## src/rtl/execute_if.sv

```systemverilog
// ----------------------------------------------------------------------------
// execute_if -- bundle between the execute stage and its neighbours.
//
// Signals (direction as seen by the execute stage, modport slave):
//   IR, PC, A, B, I   in  32  instruction, PC, rs1, rs2, immediate from read
//   v_in              in   1  upstream valid
//   r_in              in   1  downstream ready
//   stall             in   1  hazard-unit stall
//   r_out             out  1  ready to upstream (combinational)
//   v_out             out  1  result valid to downstream (registered)
//   IR_out, PC_out    out 32  registered instruction / PC
//   RES_out           out 32  ALU result, effective address or link address
//   B_out             out 32  registered rs2 (store data)
//   br_taken          out  1  one-cycle redirect pulse
//   br_target         out 32  redirect address, valid while br_taken=1
// The master modport is the environment side (read stage + memory stage).
// ----------------------------------------------------------------------------
interface execute_if;
    logic [31:0] IR;
    logic [31:0] PC;
    logic [31:0] A;
    logic [31:0] B;
    logic [31:0] I;
    logic        v_in;
    logic        r_in;
    logic        stall;
    logic        r_out;
    logic        v_out;
    logic [31:0] IR_out;
    logic [31:0] PC_out;
    logic [31:0] RES_out;
    logic [31:0] B_out;
    logic        br_taken;
    logic [31:0] br_target;

    modport master (
        output IR, PC, A, B, I, v_in, r_in, stall,
        input  r_out, v_out, IR_out, PC_out, RES_out, B_out, br_taken, br_target
    );

    modport slave (
        input  IR, PC, A, B, I, v_in, r_in, stall,
        output r_out, v_out, IR_out, PC_out, RES_out, B_out, br_taken, br_target
    );
endinterface

```

## src/rtl/execute.sv

```systemverilog
// ----------------------------------------------------------------------------
// execute -- RV32I pipeline execute stage.
//
// Computes the ALU result, load/store effective address, link address and
// branch/jump decision for the instruction presented by the read stage and
// registers it towards the memory stage with a valid/ready/stall handshake.
// Shifts by a non-zero amount use a bit-serial shifter (one bit per cycle),
// keeping the stage busy (r_out=0) until the shift completes.
//
// Ports:
//   clk  in   pipeline clock, rising edge
//   rst  in   synchronous active-high reset
//   bus  execute_if.slave  operands in, registered results out (see execute_if)
// ----------------------------------------------------------------------------
module execute (
    input  logic      clk,
    input  logic      rst,
    execute_if.slave  bus
);
    localparam logic [6:0] OP_LUI    = 7'b0110111;
    localparam logic [6:0] OP_AUIPC  = 7'b0010111;
    localparam logic [6:0] OP_JAL    = 7'b1101111;
    localparam logic [6:0] OP_JALR   = 7'b1100111;
    localparam logic [6:0] OP_BRANCH = 7'b1100011;
    localparam logic [6:0] OP_LOAD   = 7'b0000011;
    localparam logic [6:0] OP_STORE  = 7'b0100011;
    localparam logic [6:0] OP_IMM    = 7'b0010011;
    localparam logic [6:0] OP_REG    = 7'b0110011;

    typedef enum logic [0:0] {
        ST_IDLE  = 1'b0,
        ST_SHIFT = 1'b1
    } state_t;

    // Branch condition selected by funct3; unknown encodings never take.
    function automatic logic branch_cond(input logic [2:0] f3,
                                         input logic [31:0] a,
                                         input logic [31:0] b);
        logic c;
        case (f3)
            3'b000:  c = (a == b);
            3'b001:  c = (a != b);
            3'b100:  c = ($signed(a) <  $signed(b));
            3'b101:  c = ($signed(a) >= $signed(b));
            3'b110:  c = (a <  b);
            3'b111:  c = (a >= b);
            default: c = 1'b0;
        endcase
        return c;
    endfunction

    // One step of the serial shifter; arithmetic right shift replicates bit 31.
    function automatic logic [31:0] shift_one(input logic [31:0] v,
                                              input logic        left,
                                              input logic        arith);
        logic [31:0] r;
        if (left) begin
            r = {v[30:0], 1'b0};
        end else begin
            r = {arith & v[31], v[31:1]};
        end
        return r;
    endfunction

    state_t      state_r;
    state_t      state_next_s;
    logic [31:0] acc_r;
    logic [4:0]  cnt_r;
    logic        shl_r;
    logic        sra_r;

    logic        v_out_r;
    logic [31:0] ir_out_r;
    logic [31:0] pc_out_r;
    logic [31:0] res_out_r;
    logic [31:0] b_out_r;
    logic        br_taken_r;
    logic [31:0] br_target_r;

    logic [6:0]  opcode_s;
    logic [2:0]  funct3_s;
    logic        alt_s;
    logic [31:0] op2_s;
    logic [4:0]  shamt_s;
    logic        is_shift_s;
    logic [31:0] res_s;
    logic        taken_s;
    logic [31:0] target_s;
    logic [31:0] acc_step_s;

    logic        r_out_s;
    logic        accept_s;
    logic        start_shift_s;
    logic        shift_step_s;
    logic        shift_done_s;

    assign opcode_s = bus.IR[6:0];
    assign funct3_s = bus.IR[14:12];
    assign alt_s    = bus.IR[30];

    // Operand selection and shift classification for the ALU opcodes.
    always_comb begin
        op2_s      = (opcode_s == OP_REG) ? bus.B : bus.I;
        shamt_s    = op2_s[4:0];
        if ((opcode_s == OP_IMM) || (opcode_s == OP_REG)) begin
            is_shift_s = (funct3_s == 3'b001) || (funct3_s == 3'b101);
        end else begin
            is_shift_s = 1'b0;
        end
        acc_step_s = shift_one(acc_r, shl_r, sra_r);
    end

    // Single-cycle result, branch decision and redirect target by opcode.
    always_comb begin
        res_s    = 32'h0000_0000;
        taken_s  = 1'b0;
        target_s = 32'h0000_0000;
        case (opcode_s)
            OP_LUI:   res_s = bus.I;
            OP_AUIPC: res_s = bus.PC + bus.I;
            OP_JAL: begin
                res_s    = bus.PC + 32'd4;
                target_s = bus.PC + bus.I;
                taken_s  = 1'b1;
            end
            OP_JALR: begin
                res_s    = bus.PC + 32'd4;
                target_s = (bus.A + bus.I) & ~32'd1;
                taken_s  = 1'b1;
            end
            OP_BRANCH: begin
                target_s = bus.PC + bus.I;
                taken_s  = branch_cond(funct3_s, bus.A, bus.B);
            end
            OP_LOAD, OP_STORE: res_s = bus.A + bus.I;
            OP_IMM, OP_REG: begin
                case (funct3_s)
                    3'b000: begin
                        if ((opcode_s == OP_REG) && alt_s) begin
                            res_s = bus.A - op2_s;
                        end else begin
                            res_s = bus.A + op2_s;
                        end
                    end
                    3'b010:  res_s = {31'd0, ($signed(bus.A) < $signed(op2_s))};
                    3'b011:  res_s = {31'd0, (bus.A < op2_s)};
                    3'b100:  res_s = bus.A ^ op2_s;
                    3'b110:  res_s = bus.A | op2_s;
                    3'b111:  res_s = bus.A & op2_s;
                    // Shift by zero finishes here; non-zero amounts go serial.
                    3'b001, 3'b101: res_s = bus.A;
                    default: res_s = 32'h0000_0000;
                endcase
            end
            default: res_s = 32'h0000_0000;
        endcase
    end

    // State register.
    always_ff @(posedge clk) begin
        if (rst) begin
            state_r <= ST_IDLE;
        end else begin
            state_r <= state_next_s;
        end
    end

    // Next-state logic: IDLE <-> SHIFT.
    always_comb begin
        state_next_s = state_r;
        case (state_r)
            ST_IDLE: begin
                if (start_shift_s) begin
                    state_next_s = ST_SHIFT;
                end else begin
                    state_next_s = ST_IDLE;
                end
            end
            ST_SHIFT: begin
                if (shift_done_s) begin
                    state_next_s = ST_IDLE;
                end else begin
                    state_next_s = ST_SHIFT;
                end
            end
            default: state_next_s = ST_IDLE;
        endcase
    end

    // Handshake and shifter control decoded from the current state.
    always_comb begin
        r_out_s       = ~rst & (state_r == ST_IDLE) & ~bus.stall & (bus.r_in | ~v_out_r);
        accept_s      = bus.v_in & r_out_s;
        start_shift_s = accept_s & is_shift_s & (shamt_s != 5'd0);
        shift_step_s  = (state_r == ST_SHIFT) & ~bus.stall;
        shift_done_s  = shift_step_s & (cnt_r == 5'd1);
    end

    // Result registers, serial shifter and branch pulse.
    always_ff @(posedge clk) begin
        if (rst) begin
            v_out_r     <= 1'b0;
            ir_out_r    <= 32'h0000_0000;
            pc_out_r    <= 32'h0000_0000;
            res_out_r   <= 32'h0000_0000;
            b_out_r     <= 32'h0000_0000;
            br_taken_r  <= 1'b0;
            br_target_r <= 32'h0000_0000;
            acc_r       <= 32'h0000_0000;
            cnt_r       <= 5'd0;
            shl_r       <= 1'b0;
            sra_r       <= 1'b0;
        end else if (accept_s) begin
            ir_out_r <= bus.IR;
            pc_out_r <= bus.PC;
            b_out_r  <= bus.B;
            if (start_shift_s) begin
                // Result not ready yet: the previous one was taken this edge.
                v_out_r    <= 1'b0;
                br_taken_r <= 1'b0;
                acc_r      <= bus.A;
                cnt_r      <= shamt_s;
                shl_r      <= (funct3_s == 3'b001);
                sra_r      <= alt_s;
            end else begin
                v_out_r     <= 1'b1;
                res_out_r   <= res_s;
                br_taken_r  <= taken_s;
                br_target_r <= target_s;
            end
        end else if (shift_done_s) begin
            res_out_r  <= acc_step_s;
            v_out_r    <= 1'b1;
            br_taken_r <= 1'b0;
        end else begin
            br_taken_r <= 1'b0;
            if (shift_step_s) begin
                acc_r <= acc_step_s;
                cnt_r <= cnt_r - 5'd1;
            end
            // In IDLE a stall or a downstream take retires the current result.
            if ((state_r == ST_IDLE) && (bus.stall || bus.r_in)) begin
                v_out_r <= 1'b0;
            end
        end
    end

    assign bus.r_out     = r_out_s;
    assign bus.v_out     = v_out_r;
    assign bus.IR_out    = ir_out_r;
    assign bus.PC_out    = pc_out_r;
    assign bus.RES_out   = res_out_r;
    assign bus.B_out     = b_out_r;
    assign bus.br_taken  = br_taken_r;
    assign bus.br_target = br_target_r;
endmodule

```

## src/flat_wrapper.sv

```systemverilog
// flat-port wrapper written by rule: the top's interface ports become plain ports
module execute_flat 
  (clk, rst, bus_IR, bus_PC, bus_A, bus_B, bus_I, bus_v_in, bus_r_in, bus_stall, bus_r_out, bus_v_out, bus_IR_out, bus_PC_out, bus_RES_out, bus_B_out, bus_br_taken, bus_br_target);
  execute_if bus_i ();
  input  logic clk;
  input  logic rst;
  input wire logic [$bits(bus_i.IR)-1:0] bus_IR;
  input wire logic [$bits(bus_i.PC)-1:0] bus_PC;
  input wire logic [$bits(bus_i.A)-1:0] bus_A;
  input wire logic [$bits(bus_i.B)-1:0] bus_B;
  input wire logic [$bits(bus_i.I)-1:0] bus_I;
  input wire logic [$bits(bus_i.v_in)-1:0] bus_v_in;
  input wire logic [$bits(bus_i.r_in)-1:0] bus_r_in;
  input wire logic [$bits(bus_i.stall)-1:0] bus_stall;
  output wire logic [$bits(bus_i.r_out)-1:0] bus_r_out;
  output wire logic [$bits(bus_i.v_out)-1:0] bus_v_out;
  output wire logic [$bits(bus_i.IR_out)-1:0] bus_IR_out;
  output wire logic [$bits(bus_i.PC_out)-1:0] bus_PC_out;
  output wire logic [$bits(bus_i.RES_out)-1:0] bus_RES_out;
  output wire logic [$bits(bus_i.B_out)-1:0] bus_B_out;
  output wire logic [$bits(bus_i.br_taken)-1:0] bus_br_taken;
  output wire logic [$bits(bus_i.br_target)-1:0] bus_br_target;
  assign bus_i.IR = bus_IR;
  assign bus_i.PC = bus_PC;
  assign bus_i.A = bus_A;
  assign bus_i.B = bus_B;
  assign bus_i.I = bus_I;
  assign bus_i.v_in = bus_v_in;
  assign bus_i.r_in = bus_r_in;
  assign bus_i.stall = bus_stall;
  assign bus_r_out = bus_i.r_out;
  assign bus_v_out = bus_i.v_out;
  assign bus_IR_out = bus_i.IR_out;
  assign bus_PC_out = bus_i.PC_out;
  assign bus_RES_out = bus_i.RES_out;
  assign bus_B_out = bus_i.B_out;
  assign bus_br_taken = bus_i.br_taken;
  assign bus_br_target = bus_i.br_target;
  execute u_core (.clk(clk), .rst(rst), .bus(bus_i));
endmodule
```

## config.mk

```make
export PLATFORM = asap7
export DESIGN_NAME = execute_flat
export DESIGN_NICKNAME = d
export VERILOG_FILES = /design/src/rtl/execute_if.sv /design/src/rtl/execute.sv /design/src/flat_wrapper.sv
export SDC_FILE = /design/constraint.sdc
export NUM_CORES = 1
export LEC_CHECK = 0
export ABC_AREA = 1
export BUFFER_PORTS_ARGS = -buffer_cell BUFx2_ASAP7_75t_R
export CELL_PAD_IN_SITES_DETAIL_PLACEMENT = 1
export CELL_PAD_IN_SITES_GLOBAL_PLACEMENT = 2
export CORE_AREA = 1.5 1.5 35.1 35.3
export CORNER = BC
export DETAILED_ROUTE_END_ITERATION = 10
export DIE_AREA = 0 0 36.6 36.8
export MAX_ROUTING_LAYER = M5
export PLACE_DENSITY_LB_ADDON = 0.05
export SYNTH_ARGS = -nofsm -noshare
export SYNTH_HDL_FRONTEND = slang
export SYNTH_SLANG_ARGS = --single-unit
```

## constraint.sdc

```tcl
# times in ps, capacitances in fF
create_clock -name clk -period 410 [get_ports clk]
set_input_delay 61.5 -clock clk [delete_from_list [all_inputs] [get_ports clk]]
set_output_delay 61.5 -clock clk [all_outputs]
set_load 1 [all_outputs]
```

==> results of run 1 <==
[cells in the final DEF, fill, tap and decap left out, drive strengths merged]
cell | synthesis | final
BUF | 211 | 795
INV | 551 | 558
AO21 | 432 | 432
NAND2 | 398 | 398
NOR2 | 317 | 317
AOI21 | 299 | 299
OAI21 | 254 | 254
AND2 | 209 | 209
DFFHQN | 202 | 202
AND3 | 168 | 168
OA21 | 155 | 155
XOR2 | 80 | 80
OA211 | 32 | 32
AO32 | 31 | 31
NOR3 | 30 | 30
XNOR2 | 27 | 27
AO221 | 25 | 25
NAND3 | 25 | 25
AO22 | 20 | 20
MAJ | 18 | 18
OR4 | 14 | 14
AND4 | 13 | 13
AOI221 | 11 | 11
OR2 | 11 | 11
AOI22 | 9 | 9
OR3 | 7 | 7
AOI211 | 7 | 7
OA22 | 6 | 6
OAI22 | 5 | 5
FA | 4 | 4
AND5 | 3 | 3
OR5 | 1 | 1
CKINVDC | 0 | 1
[stage by stage]
stage,instance area [sq um],std cells,power (uW),util (%)
after floorplan,370,3575,1730,-
after global placement,425,4417,2060,37.8
after detailed placement,425,4417,2070,37.8
after CTS,434,4477,2830,38.6
after global routing,434,4478,2900,38.6
final,434,4478,2810,38.6
[critical path: cells and delay by family]
| kind | cells | cell delay (ps) |
|---|---|---|
| simple gates | 10 | 139 |
| compound gates | 8 | 117 |
| fa+ha+maj | 1 | 30 |
| buf+inv | 5 | 71 |
[final timing paths]
path              depth (start not counted)               endpoint  slack (ps)        startpoint
hold / removal                            2    u_core.bus.B_out[2]           8          bus_B[2]
setup / recovery                         24  u_core.bus.RES_out[0]          36         bus_IR[1]
hold reg to reg                           1       u_core.acc_r[30]          36  u_core.acc_r[30]
setup reg to reg                          9        u_core.acc_r[1]          83    u_core.state_r
[cell usage after synthesis, drive strengths merged (9+ instances only)]
cell type  number
AOI22           9
NAND2         398
BUF           211
AND2          209
AO21          432
NOR3           30
OA211          32
XNOR2          27
XOR2           80
AND3          168
OAI21         254
AOI21         299
MAJ            18
OR4            14
OR2            11
AO22           20
OA21          155
NAND3          25
AOI221         11
INV           551
NOR2          317
AO32           31
DFFHQN        202
AND4           13
AO221          25
[power by group]
group          switching [uW]  leakage (uW)  internal (uW)  total, uW
clock                     344       0.00636            413        757
combinational             711         0.254            548       1260
sequential               12.3        0.0331            786        798
total                    1070         0.294           1750       2810
[logic make-up (layout without fill, tap and decap cells)]
kind of cell / Yosys count / in the layout / share of synthesized area, %
buffers and inverters: 762 / 1354 / 11.1
and+or+nand+nor: 1196 / 1196 / 30.2
xor gates and xnor gates: 107 / 107 / 4.64
adders and majority gates: 22 / 22 / 0.859
DFF: 202 / 202 / 15.9
AOI/OAI and AO/OA: 1286 / 1286 / 37.3
[area by class of cell]
type                       instances  area (sq um)  share of cell area, %
multi-input combinational       2611           270                   62.2
timing repair buffer             775          64.8                   14.9
sequential                       202          58.9                   13.6
inverter                         551          24.3                   5.59
tap                              311          9.07                   2.09
clock buffer                      20          5.80                   1.34
clock inverter                     8         0.948                  0.218
[state kept, by name (all words and copies together), names as in the netlist, 5 cells and up]
name and cells:
u_core.bus.PC_out 32, u_core.bus.br_target 32, u_core.bus.B_out 32, u_core.acc_r 32, u_core.cnt_r 5, u_core.bus.IR_out 32, u_core.bus.RES_out 32
[metal layers]
metal | vias up | track usage [%] | share of wire (%)
M4 | 254 | 2.69 | 6.7
M2 | 19654 | 28.1 | 39
M5 | 0 | 3.01 | 3.8
M1 | 12938 | - | -
M6 | 0 | - | 0
M3 | 1584 | 27.7 | 50
M7 | - | - | 0
==> qor.txt, run 1 <==
status - complete, no violations
crit-path cells - BUFx2, BUFx2, AND2x4, NAND2x2, NOR2x2, BUFx6f, NOR2x1, OAI21x1, NAND2x1, NAND2x1, NOR2x2, INVx1, NOR2x1, NAND2x1, NAND2x1, AO21x1, AOI221x1, FAx1, INVx1, OAI21x1, OA211x2, AOI21x1, OAI21x1, AOI21x1
classification of the worst-slack hold path - primary input to flip-flop
WP data required - 469 ps
top cell type's share of synthesized area - 15.9%
DRT Wirelength - 14.8 mm
routed len/inst - 3.31 um
post-DR vias/cell - 7.69
CTS tree - done
Filler Cell Count - 7,690
# DRC - 0
total track usage - 16.6%
I/O pin count - 328
worst-path maximum fanout - 10
mapped cell area - 370 sq um
M2 WL - 5.84 mm
Inserted Clock Buffers - 16
CTS Sinks - 202
DP Worst Slack - -28.9 ps
Slew Limit Headroom - 5.60%
M4 routed WL - 995 um
first-pass GRT wire length - 20.8 mm
vias - 34,430
Crit path arrival time - 433 ps
Post-Syn Nets - 3,744
chip width - 36.6 um
sequential area share after synthesis - 15.9%
# diodes - 0
Syn. warnings - 1
Area Growth Syn to Fin - 17.3%
Synth area leader - DFFHQNx1
Syn Inst Count - 3,575
post-route worst setup slack - 36.1 ps
H-Tree Depth - 1
Slowest cell on crit path - FAx1
Leak Pwr - 0.294 uW
pwr/cell area - 6490 nW/um^2
FF+latch count, synth - 202
Congestion Overflow GR - 0
Clock transition at path regs - 14 ps
Starting Density - 32.9%
worst vdd ir - 2.96 mV
CTS root buf - BUFx8
WS Path Type - primary input to flip-flop
unrepaired setup endpoints after global routing - no
hold_buf cts - 32
Std-Cell Rows - 124
die area - 1350 sq um
CORE AREA - 1120 sq um
postcts setup bufs - 0
remaining antenna violation count after routing - 0
total iterations of the first detailed-routing run - 4
fmax - 2670 MHz
number of global-route vias before repair - 31,772
Setup TNS Final - 0 ps
hpwl dp - 12.6 mm
Main synth FF type - DFFHQNx1
ranking of synthesized cells by area - DFFHQNx1 16%, AO21x1 10%, AOI21x1 9.4%
post-CTS sizing - 0
fin. max-slew vios - 0
Port Buf Inserts - 327
share of cells above drive strength 1 - 33.3%
slowest cell delay on critical path - 30 ps
Hold WS - 8.49 ps
Worst-Margin Slew - 302 ps
ys async rst share - 0%
Layout Nets - 4,326
Mapped Avg Cell Area - 0.103 sq um
# setup viols final - 0
minimum clock period - 374 ps
gp weighted congestion - 0.693
CP startpoint kind - primary input
Initial DRC Count - 516
most frequent cell on the critical path - NAND2x1
max-cap violations - 0
Die Ht - 36.8 um
Max Root-Sink Buffers - 3
final worst-path cycle share - 91.2%
Clock Latency Late Sink - 72 ps
Final Skew - 6.39 ps
M3 wire len - 7.44 mm
CP Capture Type - flip-flop
Cell variety after synth - 42
Final Hold Fails - 0
largest net degree at the start of global routing - 106
Note: power is estimated with default switching activity, not from simulation.
==> inputs of run 2 (changes only) <==
- CELL_PAD_IN_SITES_DETAIL_PLACEMENT: 1 -> default
- CELL_PAD_IN_SITES_GLOBAL_PLACEMENT: 2 -> default
- CORE_AREA: 1.5 1.5 35.1 35.3 -> 1.5 1.5 34.2 34.4
- DIE_AREA: 0 0 36.6 36.8 -> 0 0 35.7 35.9
==> qor.txt, run 2 (synthesized netlist as in run 1, its figures left out) <==
status - complete, no violations
Net Sw Power - 1040 uW (-2.3%)
Port Buf Inserts - 327 (unchanged)
Clock transition at path regs - 12 ps (-2 ps)
first-pass GRT wire length - 19.2 mm (-7.5%)
Final Core Density - 40.5% (+1.9 points)
Final Skew - 8.96 ps (+2.57 ps)
CP Capture Type - flip-flop
Switching Share - 36.7% (-1.3 points)
I/O pin count - 328 (unchanged)
Final Instance Area - 432 sq um (-0.38%)
largest net degree at the start of global routing - 128 (+21%)
worst-case reg-to-reg path depth - 9 (unchanged)
die area - 1280 sq um (-4.8%)
Crit path arrival time - 432 ps (about the same)
worst-path maximum fanout - 19 (+9)
most common cell after layout, fill and taps aside - INVx1
Inserted Clock Buffers - 16 (unchanged)
fin. max-slew vios - 0 (unchanged)
# DRC - 0 (unchanged)
flop-to-flop setup slack - 101 ps (+18 ps)
unrepaired setup endpoints after global routing - no
total iterations of the first detailed-routing run - 4 (unchanged)
Critical R2R Capture - u_core.bus.B_out[18]
Filler Cell Count - 6,139 (-20%)
worst vdd ir - 6.52 mV (+120%)
chip width - 35.7 um (-2.5%)
worst hold path depth - 2 (unchanged)
Crit path max-delay family - compound AO/OA/AOI/OAI gates
clock share of power - 28.0% (+1.1 points)
register area - 58.9 sq um (unchanged)
Layout Nets - 4,299 (-0.62%)
gp weighted congestion - 0.690 (-0.49%)
Hold WS - 7.71 ps (-0.781 ps)
Slew Limit Headroom - 30.8% (+25 points)
WP data required - 468 ps (about the same)
Clock Latency Late Sink - 73 ps (about the same)
H-Tree Depth - 1 (unchanged)
Final Hold Fails - 0 (unchanged)
CTS Sinks - 202 (unchanged)
crit-path cells - BUFx2, INVx3, NAND2x2, NOR2x2, BUFx6f, AOI21x1, OAI21x1, INVx1, NOR2x1, NOR2x1, NAND2x1, NOR2x1, AND2x2, AO21x1, AOI221x1, FAx1, INVx1, OAI21x1, OA211x2, AOI21x1, OAI21x1, AOI21x1
Starting Density - 34.7% (+1.8 points)
vias - 33,393 (-3.0%)
Congestion Overflow GR - 0 (unchanged)
post-CTS sizing - 0 (unchanged)
Hold Crit Start - bus_IR[1]
Int Power - 1800 uW (+3.1%)
Hold EP - u_core.bus.IR_out[1]
post-DR vias/cell - 7.52 (-2.2%)
Slowest cell on crit path - FAx1
most frequent cells in the layout - 543 x INVx1, 432 x AO21x1, 378 x NAND2x1
number of global-route vias before repair - 29,018 (-8.7%)
max-cap violations - 0 (unchanged)
minimum clock period - 375 ps (+0.691 ps)
hpwl dp - 11.7 mm (-7.3%)
Leak Pwr - 0.294 uW (about the same)
area occupied by multi-input gates - 270 sq um (unchanged)
Comb power frac - 43.9% (-0.8 points)
pwr/cell area - 6580 nW/um^2 (+1.4%)
# diodes - 0 (unchanged)
# setup viols final - 0 (unchanged)
Worst-Margin Slew - 221 ps (-80.7 ps)
final worst-path cycle share - 91.4% (+0.17 points)
dpl cell area - 424 sq um (-0.24%)
CORE AREA - 1070 sq um (-5.1%)
CTS root buf - BUFx8
sequential power share - 28.1% (-0.3 points)
routed len/inst - 3.13 um (-5.6%)
Buf/Inv on CP - 5 (unchanged)
Area Growth Syn to Fin - 16.8%
slowest cell delay on critical path - 32 ps (+2 ps)
Reg-to-Reg Start - u_core.state_r
number of cells on the critical path - 22 (-8.3%)
CTS tree - done
WS Path Type - primary input to flip-flop
total track usage - 16.2% (-0.38 points)
Initial DRC Count - 435 (-16%)
DRT Wirelength - 13.9 mm (-6.4%)
classification of the worst-slack hold path - primary input to flip-flop
remaining antenna violation count after routing - 0 (unchanged)
share of cells above drive strength 1 - 32.9% (-0.43 points)
CP startpoint kind - primary input
Max Root-Sink Buffers - 3 (unchanged)
fmax - 2670 MHz (-0.18%)
Die Ht - 35.9 um (-2.4%)
Std-Cell Rows - 121 (-2.4%)
[run 2: cell count changes in the layout (fill, tap and decap cells not counted)]
cell     change
BUFx12       +1
BUFx2       -10
BUFx16f      -1
BUFx3       -24
INVx5        -1
INVx3        -2
BUFx24       +1
BUFx6f       +9
BUFx4f       +2
INVx6        -2
[run 2: how the worst max path moves through the flow]
stage	startpoint	to	slack, ps
2_1_floorplan	bus_IR[6]	u_core.bus.RES_out[0]	9
3_3_place_gp	bus_IR[2]	u_core.bus.RES_out[0]	-20
3_5_place_dp	bus_IR[2]	u_core.bus.RES_out[0]	-23
4_1_cts	bus_IR[2]	u_core.bus.RES_out[0]	57
5_1_grt	bus_IR[6]	u_core.bus.RES_out[0]	33
6_report	bus_IR[6]	u_core.bus.RES_out[0]	35
[run 2: through the flow]
stage | std cells | power [uW] | setup TNS [ps] | worst slack (ps)
global placement | 4394 | 2070 | -66.5 | -20.1
CTS | 4440 | 2860 | 0 | 56.7
detailed placement | 4394 | 2060 | -63.6 | -22.6
floorplan | 3575 | 1730 | 0 | 8.51
global route | 4443 | 2940 | 0 | 33.3
finish | 4443 | 2840 | 0 | 35.4
[run 2: final cells by class]
| type | instances | share of cell area (%) |
|---|---|---|
| clock buffers | 25 | 1.57 |
| clock inverters | 3 | 0.108 |
| inverters | 551 | 5.61 |
| multi-input cells | 2611 | 62.5 |
| flip-flops and latches | 202 | 13.6 |
| well taps | 303 | 2.04 |
| repair buffers | 748 | 14.6 |
[run 2: worst reg2reg max path, stage delays in order, from the launching register on]
cell	delay (ps)
DFFHQNx1	45
AND3x1	23
OAI21x1	9
INVx1	13
AND2x4	29
INVx3	19
BUFx24	28
BUFx3	91
AND3x1	27
AO21x1	15
[run 2: per-layer routing]
metal  part of all wire, %  up-vias  wire length (um)  global-route usage (%)
M1                       -    12885                 -                       -
M2                      40    18799              5590                    28.7
M3                      49     1482              6820                    26.6
M4                     7.7      227              1070                    2.92
M5                     2.9        0               403                    2.01
M6                       0        0                 0                       -
M7                       0        -                 0                       -
[run 2: power groups by stage]
stage	Sequential (uW)	Combinational, uW	Clock (uW)
finish	798	1250	797
global route	798	1300	837
CTS	799	1250	814
detailed placement	822	1240	0
global placement	822	1240	0
floorplan	819	913	0
[run 2: repair_timing]
| item | in CTS | in global routing |
|---|---|---|
| hold buffers | 18 | 3 |
| setup buffers | 0 | 0 |
| endpoints found under the hold margin | 18 | 3 |
==> inputs of run 3 (changes only) <==
--- a/config.mk
+++ b/config.mk
@@ -7,9 +7,9 @@
 export LEC_CHECK = 0
 export ABC_AREA = 1
-export BUFFER_PORTS_ARGS = -buffer_cell BUFx2_ASAP7_75t_R
-export CORE_AREA = 1.5 1.5 34.2 34.4
+export BUFFER_PORTS_ARGS = -buffer_cell BUFx3_ASAP7_75t_R
+export CORE_AREA = 1.5 1.5 27.6 27.8
 export CORNER = BC
 export DETAILED_ROUTE_END_ITERATION = 10
-export DIE_AREA = 0 0 35.7 35.9
+export DIE_AREA = 0 0 29.1 29.3
 export MAX_ROUTING_LAYER = M5
 export PLACE_DENSITY_LB_ADDON = 0.05
==> constraint.sdc (replaced) <==
# times in ps, capacitances in fF
create_clock -name clk -period 410 [get_ports clk]
set_input_delay 82 -clock clk [delete_from_list [all_inputs] [get_ports clk]]
set_output_delay 82 -clock clk [all_outputs]
set_load 1 [all_outputs]
==> qor.txt, run 3 (synthesized netlist as in run 1, its figures left out) <==
I/O pin count - 328 (unchanged)
gp weighted congestion - 0.779 (+13%)
dpl cells - 4,315 (-1.8%)
Clock Latency Late Sink - 65 ps (-7 ps)
Clock transition at path regs - 14 ps (+2 ps)
H-Tree Depth - 1 (unchanged)
Hold Crit Start - bus_IR[27]
CP startpoint kind - primary input
Congestion Overflow GR - 0 (unchanged)
Port Buf Inserts - 327 (unchanged)
Leak Pwr - 0.300 uW (+2.1%)
WS Path Type - primary input to flip-flop
CORE AREA - 676 sq um (-37%)
fin. max-slew vios - 0 (unchanged)
final worst-path cycle share - 95.8% (+4.4 points)
first-pass GRT wire length - 18.4 mm (-4.3%)
remaining antenna violation count after routing - 0 (unchanged)
status - complete, no violations
Area Growth Syn to Fin - 16.8% (about the same)
total track usage - 22.4% (+6.2 points)
unrepaired setup endpoints after global routing - no
Comb power frac - 45.3% (+1.4 points)
Inserted Clock Buffers - 15 (-1)
DRT Wirelength - 12.7 mm (-8.2%)
Final Hold Fails - 0 (unchanged)
post-CTS sizing - 0 (unchanged)
worst-case reg-to-reg path depth - 11 (+2)
Hold EP - u_core.bus.IR_out[27]
most frequent cells in the layout - 676 x BUFx3, 543 x INVx1, 432 x AO21x1
Final Instance Area - 432 sq um (about the same)
pwr/cell area - 6430 nW/um^2 (-2.3%)
Starting Density - 54.7% (+20 points)
worst setup path startpoint - bus_IR[6]
max layer used - M5
CP Capture Type - flip-flop
total iterations of the first detailed-routing run - 4 (unchanged)
Hold WS - 28.8 ps (+21.1 ps)
Max Root-Sink Buffers - 3 (unchanged)
dpl cell area - 426 sq um (+0.54%)
CTS Sinks - 202 (unchanged)
Initial DRC Count - 591 (+36%)
Switching Share - 37.1% (+0.44 points)
fmax - 2550 MHz (-4.6%)
Net Sw Power - 1030 uW (-1.1%)
CTS root buf - BUFx8
post-route worst setup slack - 17.3 ps (-18.1 ps)
Filler Cell Count - 4,049 (-34%)
worst hold path depth - 2 (unchanged)
postcts setup bufs - 0 (unchanged)
worst vdd ir - 4.98 mV (-24%)
clock share of power - 26.0% (-2.0 points)
sequential power share - 28.7% (+0.6 points)
most common cell after layout, fill and taps aside - BUFx3
M2 WL - 4.26 mm (-24%)
CTS tree - done
largest net degree at the start of global routing - 76 (-41%)
DP Worst Slack - -37.9 ps (-15.3 ps)
Critical R2R Capture - u_core.bus.RES_out[29]
M3 wire len - 6.34 mm (-7.1%)
Pwr Total - 2780 uW (-2.3%)
worst-path maximum fanout - 16 (-3)
Std-Cell Rows - 96 (-21%)
minimum clock period - 393 ps (+18.1 ps)
hold_buf cts - 0 (-18)
hpwl dp - 10.6 mm (-8.9%)
chip width - 29.1 um (-18%)
die area - 853 sq um (-33%)
Worst-Margin Slew - 209 ps (-12.2 ps)
Reg-to-Reg Start - u_core.state_r
share of cells above drive strength 1 - 32.4% (-0.48 points)
WP data required - 461 ps (-7 ps)
final non-filler cell total - 4,340 (-2.3%)
Int Power - 1750 uW (-3.0%)
Crit path arrival time - 444 ps (+11 ps)
number of global-route vias before repair - 30,701 (+5.8%)
# setup viols final - 0 (unchanged)
max-cap violations - 0 (unchanged)
Final Skew - 6.87 ps (-2.09 ps)
vias - 34,985 (+4.8%)
# DRC - 0 (unchanged)
Die Ht - 29.3 um (-18%)
routed len/inst - 2.94 um (-6.0%)
# diodes - 0 (unchanged)
Slew Limit Headroom - 34.6% (+3.8 points)
post-DR vias/cell - 8.06 (+7.3%)
M4 routed WL - 1.67 mm (+56%)
classification of the worst-slack hold path - primary input to flip-flop
flop-to-flop setup slack - 88 ps (-14 ps)
Layout Nets - 4,260 (-0.91%)
## run 3: cell count changes in the layout (fill, tap and decap cells not counted), sizes merged
cell,change
BUF,-43
INV,+1
CKINVDC,+1
## run 3: power groups by stage
stage | clock network, uW | registers [uW] | logic (uW)
after floorplan | 0 | 819 | 915
after global placement | 0 | 821 | 1230
after detailed placement | 0 | 821 | 1240
after CTS | 724 | 799 | 1250
after global routing | 743 | 799 | 1300
final | 721 | 798 | 1260
## run 3: layout make-up
class                           count  area [sq um]  area share [%]
Clock buffer                       20          5.67            1.31
Clock inverter                      5         0.714           0.165
Tap cell                          241          7.03            1.63
Sequential cell                   202          58.9            13.6
Timing Repair Buffer              710          64.7            15.0
Inverter                          551          24.6            5.69
Multi-Input combinational cell   2611           271            62.6
## run 3: critical path, cell delays in order
cell and delay [ps]:
BUFx3 19, CKINVDCx16 7, NAND2x2 11, NOR2x2 14, NAND2x2 21, BUFx6f 24
NOR2x1 17, OAI21x1 18, NAND2x2 9, AND2x2 17, NAND2x1 12, NOR2x1 16
AND2x2 19, AO21x1 17, AOI221x1 16, FAx1 43, OA21x2 21, OAI21x1 9
NAND2x1 9, AOI21x1 9, AOI21x1 11
## run 3: layer usage
metal  vias up  track usage (%)
M2       19016             38.0
M5           0             3.53
M6           0                -
M3        2836             37.1
M1       12804                -
M7           -                -
M4         329             4.30
## run 3: through the flow
stage          TNS, ps  util [%]
3_3_place_gp      -602      63.0
5_1_grt              0      63.9
4_1_cts              0      63.9
6_report             0      63.9
3_5_place_dp     -1069      63.0
2_1_floorplan    -4.31         -
## run 3: worst max path at each step
stage                                   endpoint  slack (ps)
final                     u_core.bus.RES_out[31]          17
after global routing       u_core.bus.RES_out[0]           9
after CTS                 u_core.bus.RES_out[31]          33
after detailed placement   u_core.bus.RES_out[0]         -38
after global placement     u_core.bus.RES_out[0]         -34
after floorplan            u_core.bus.RES_out[0]          -3
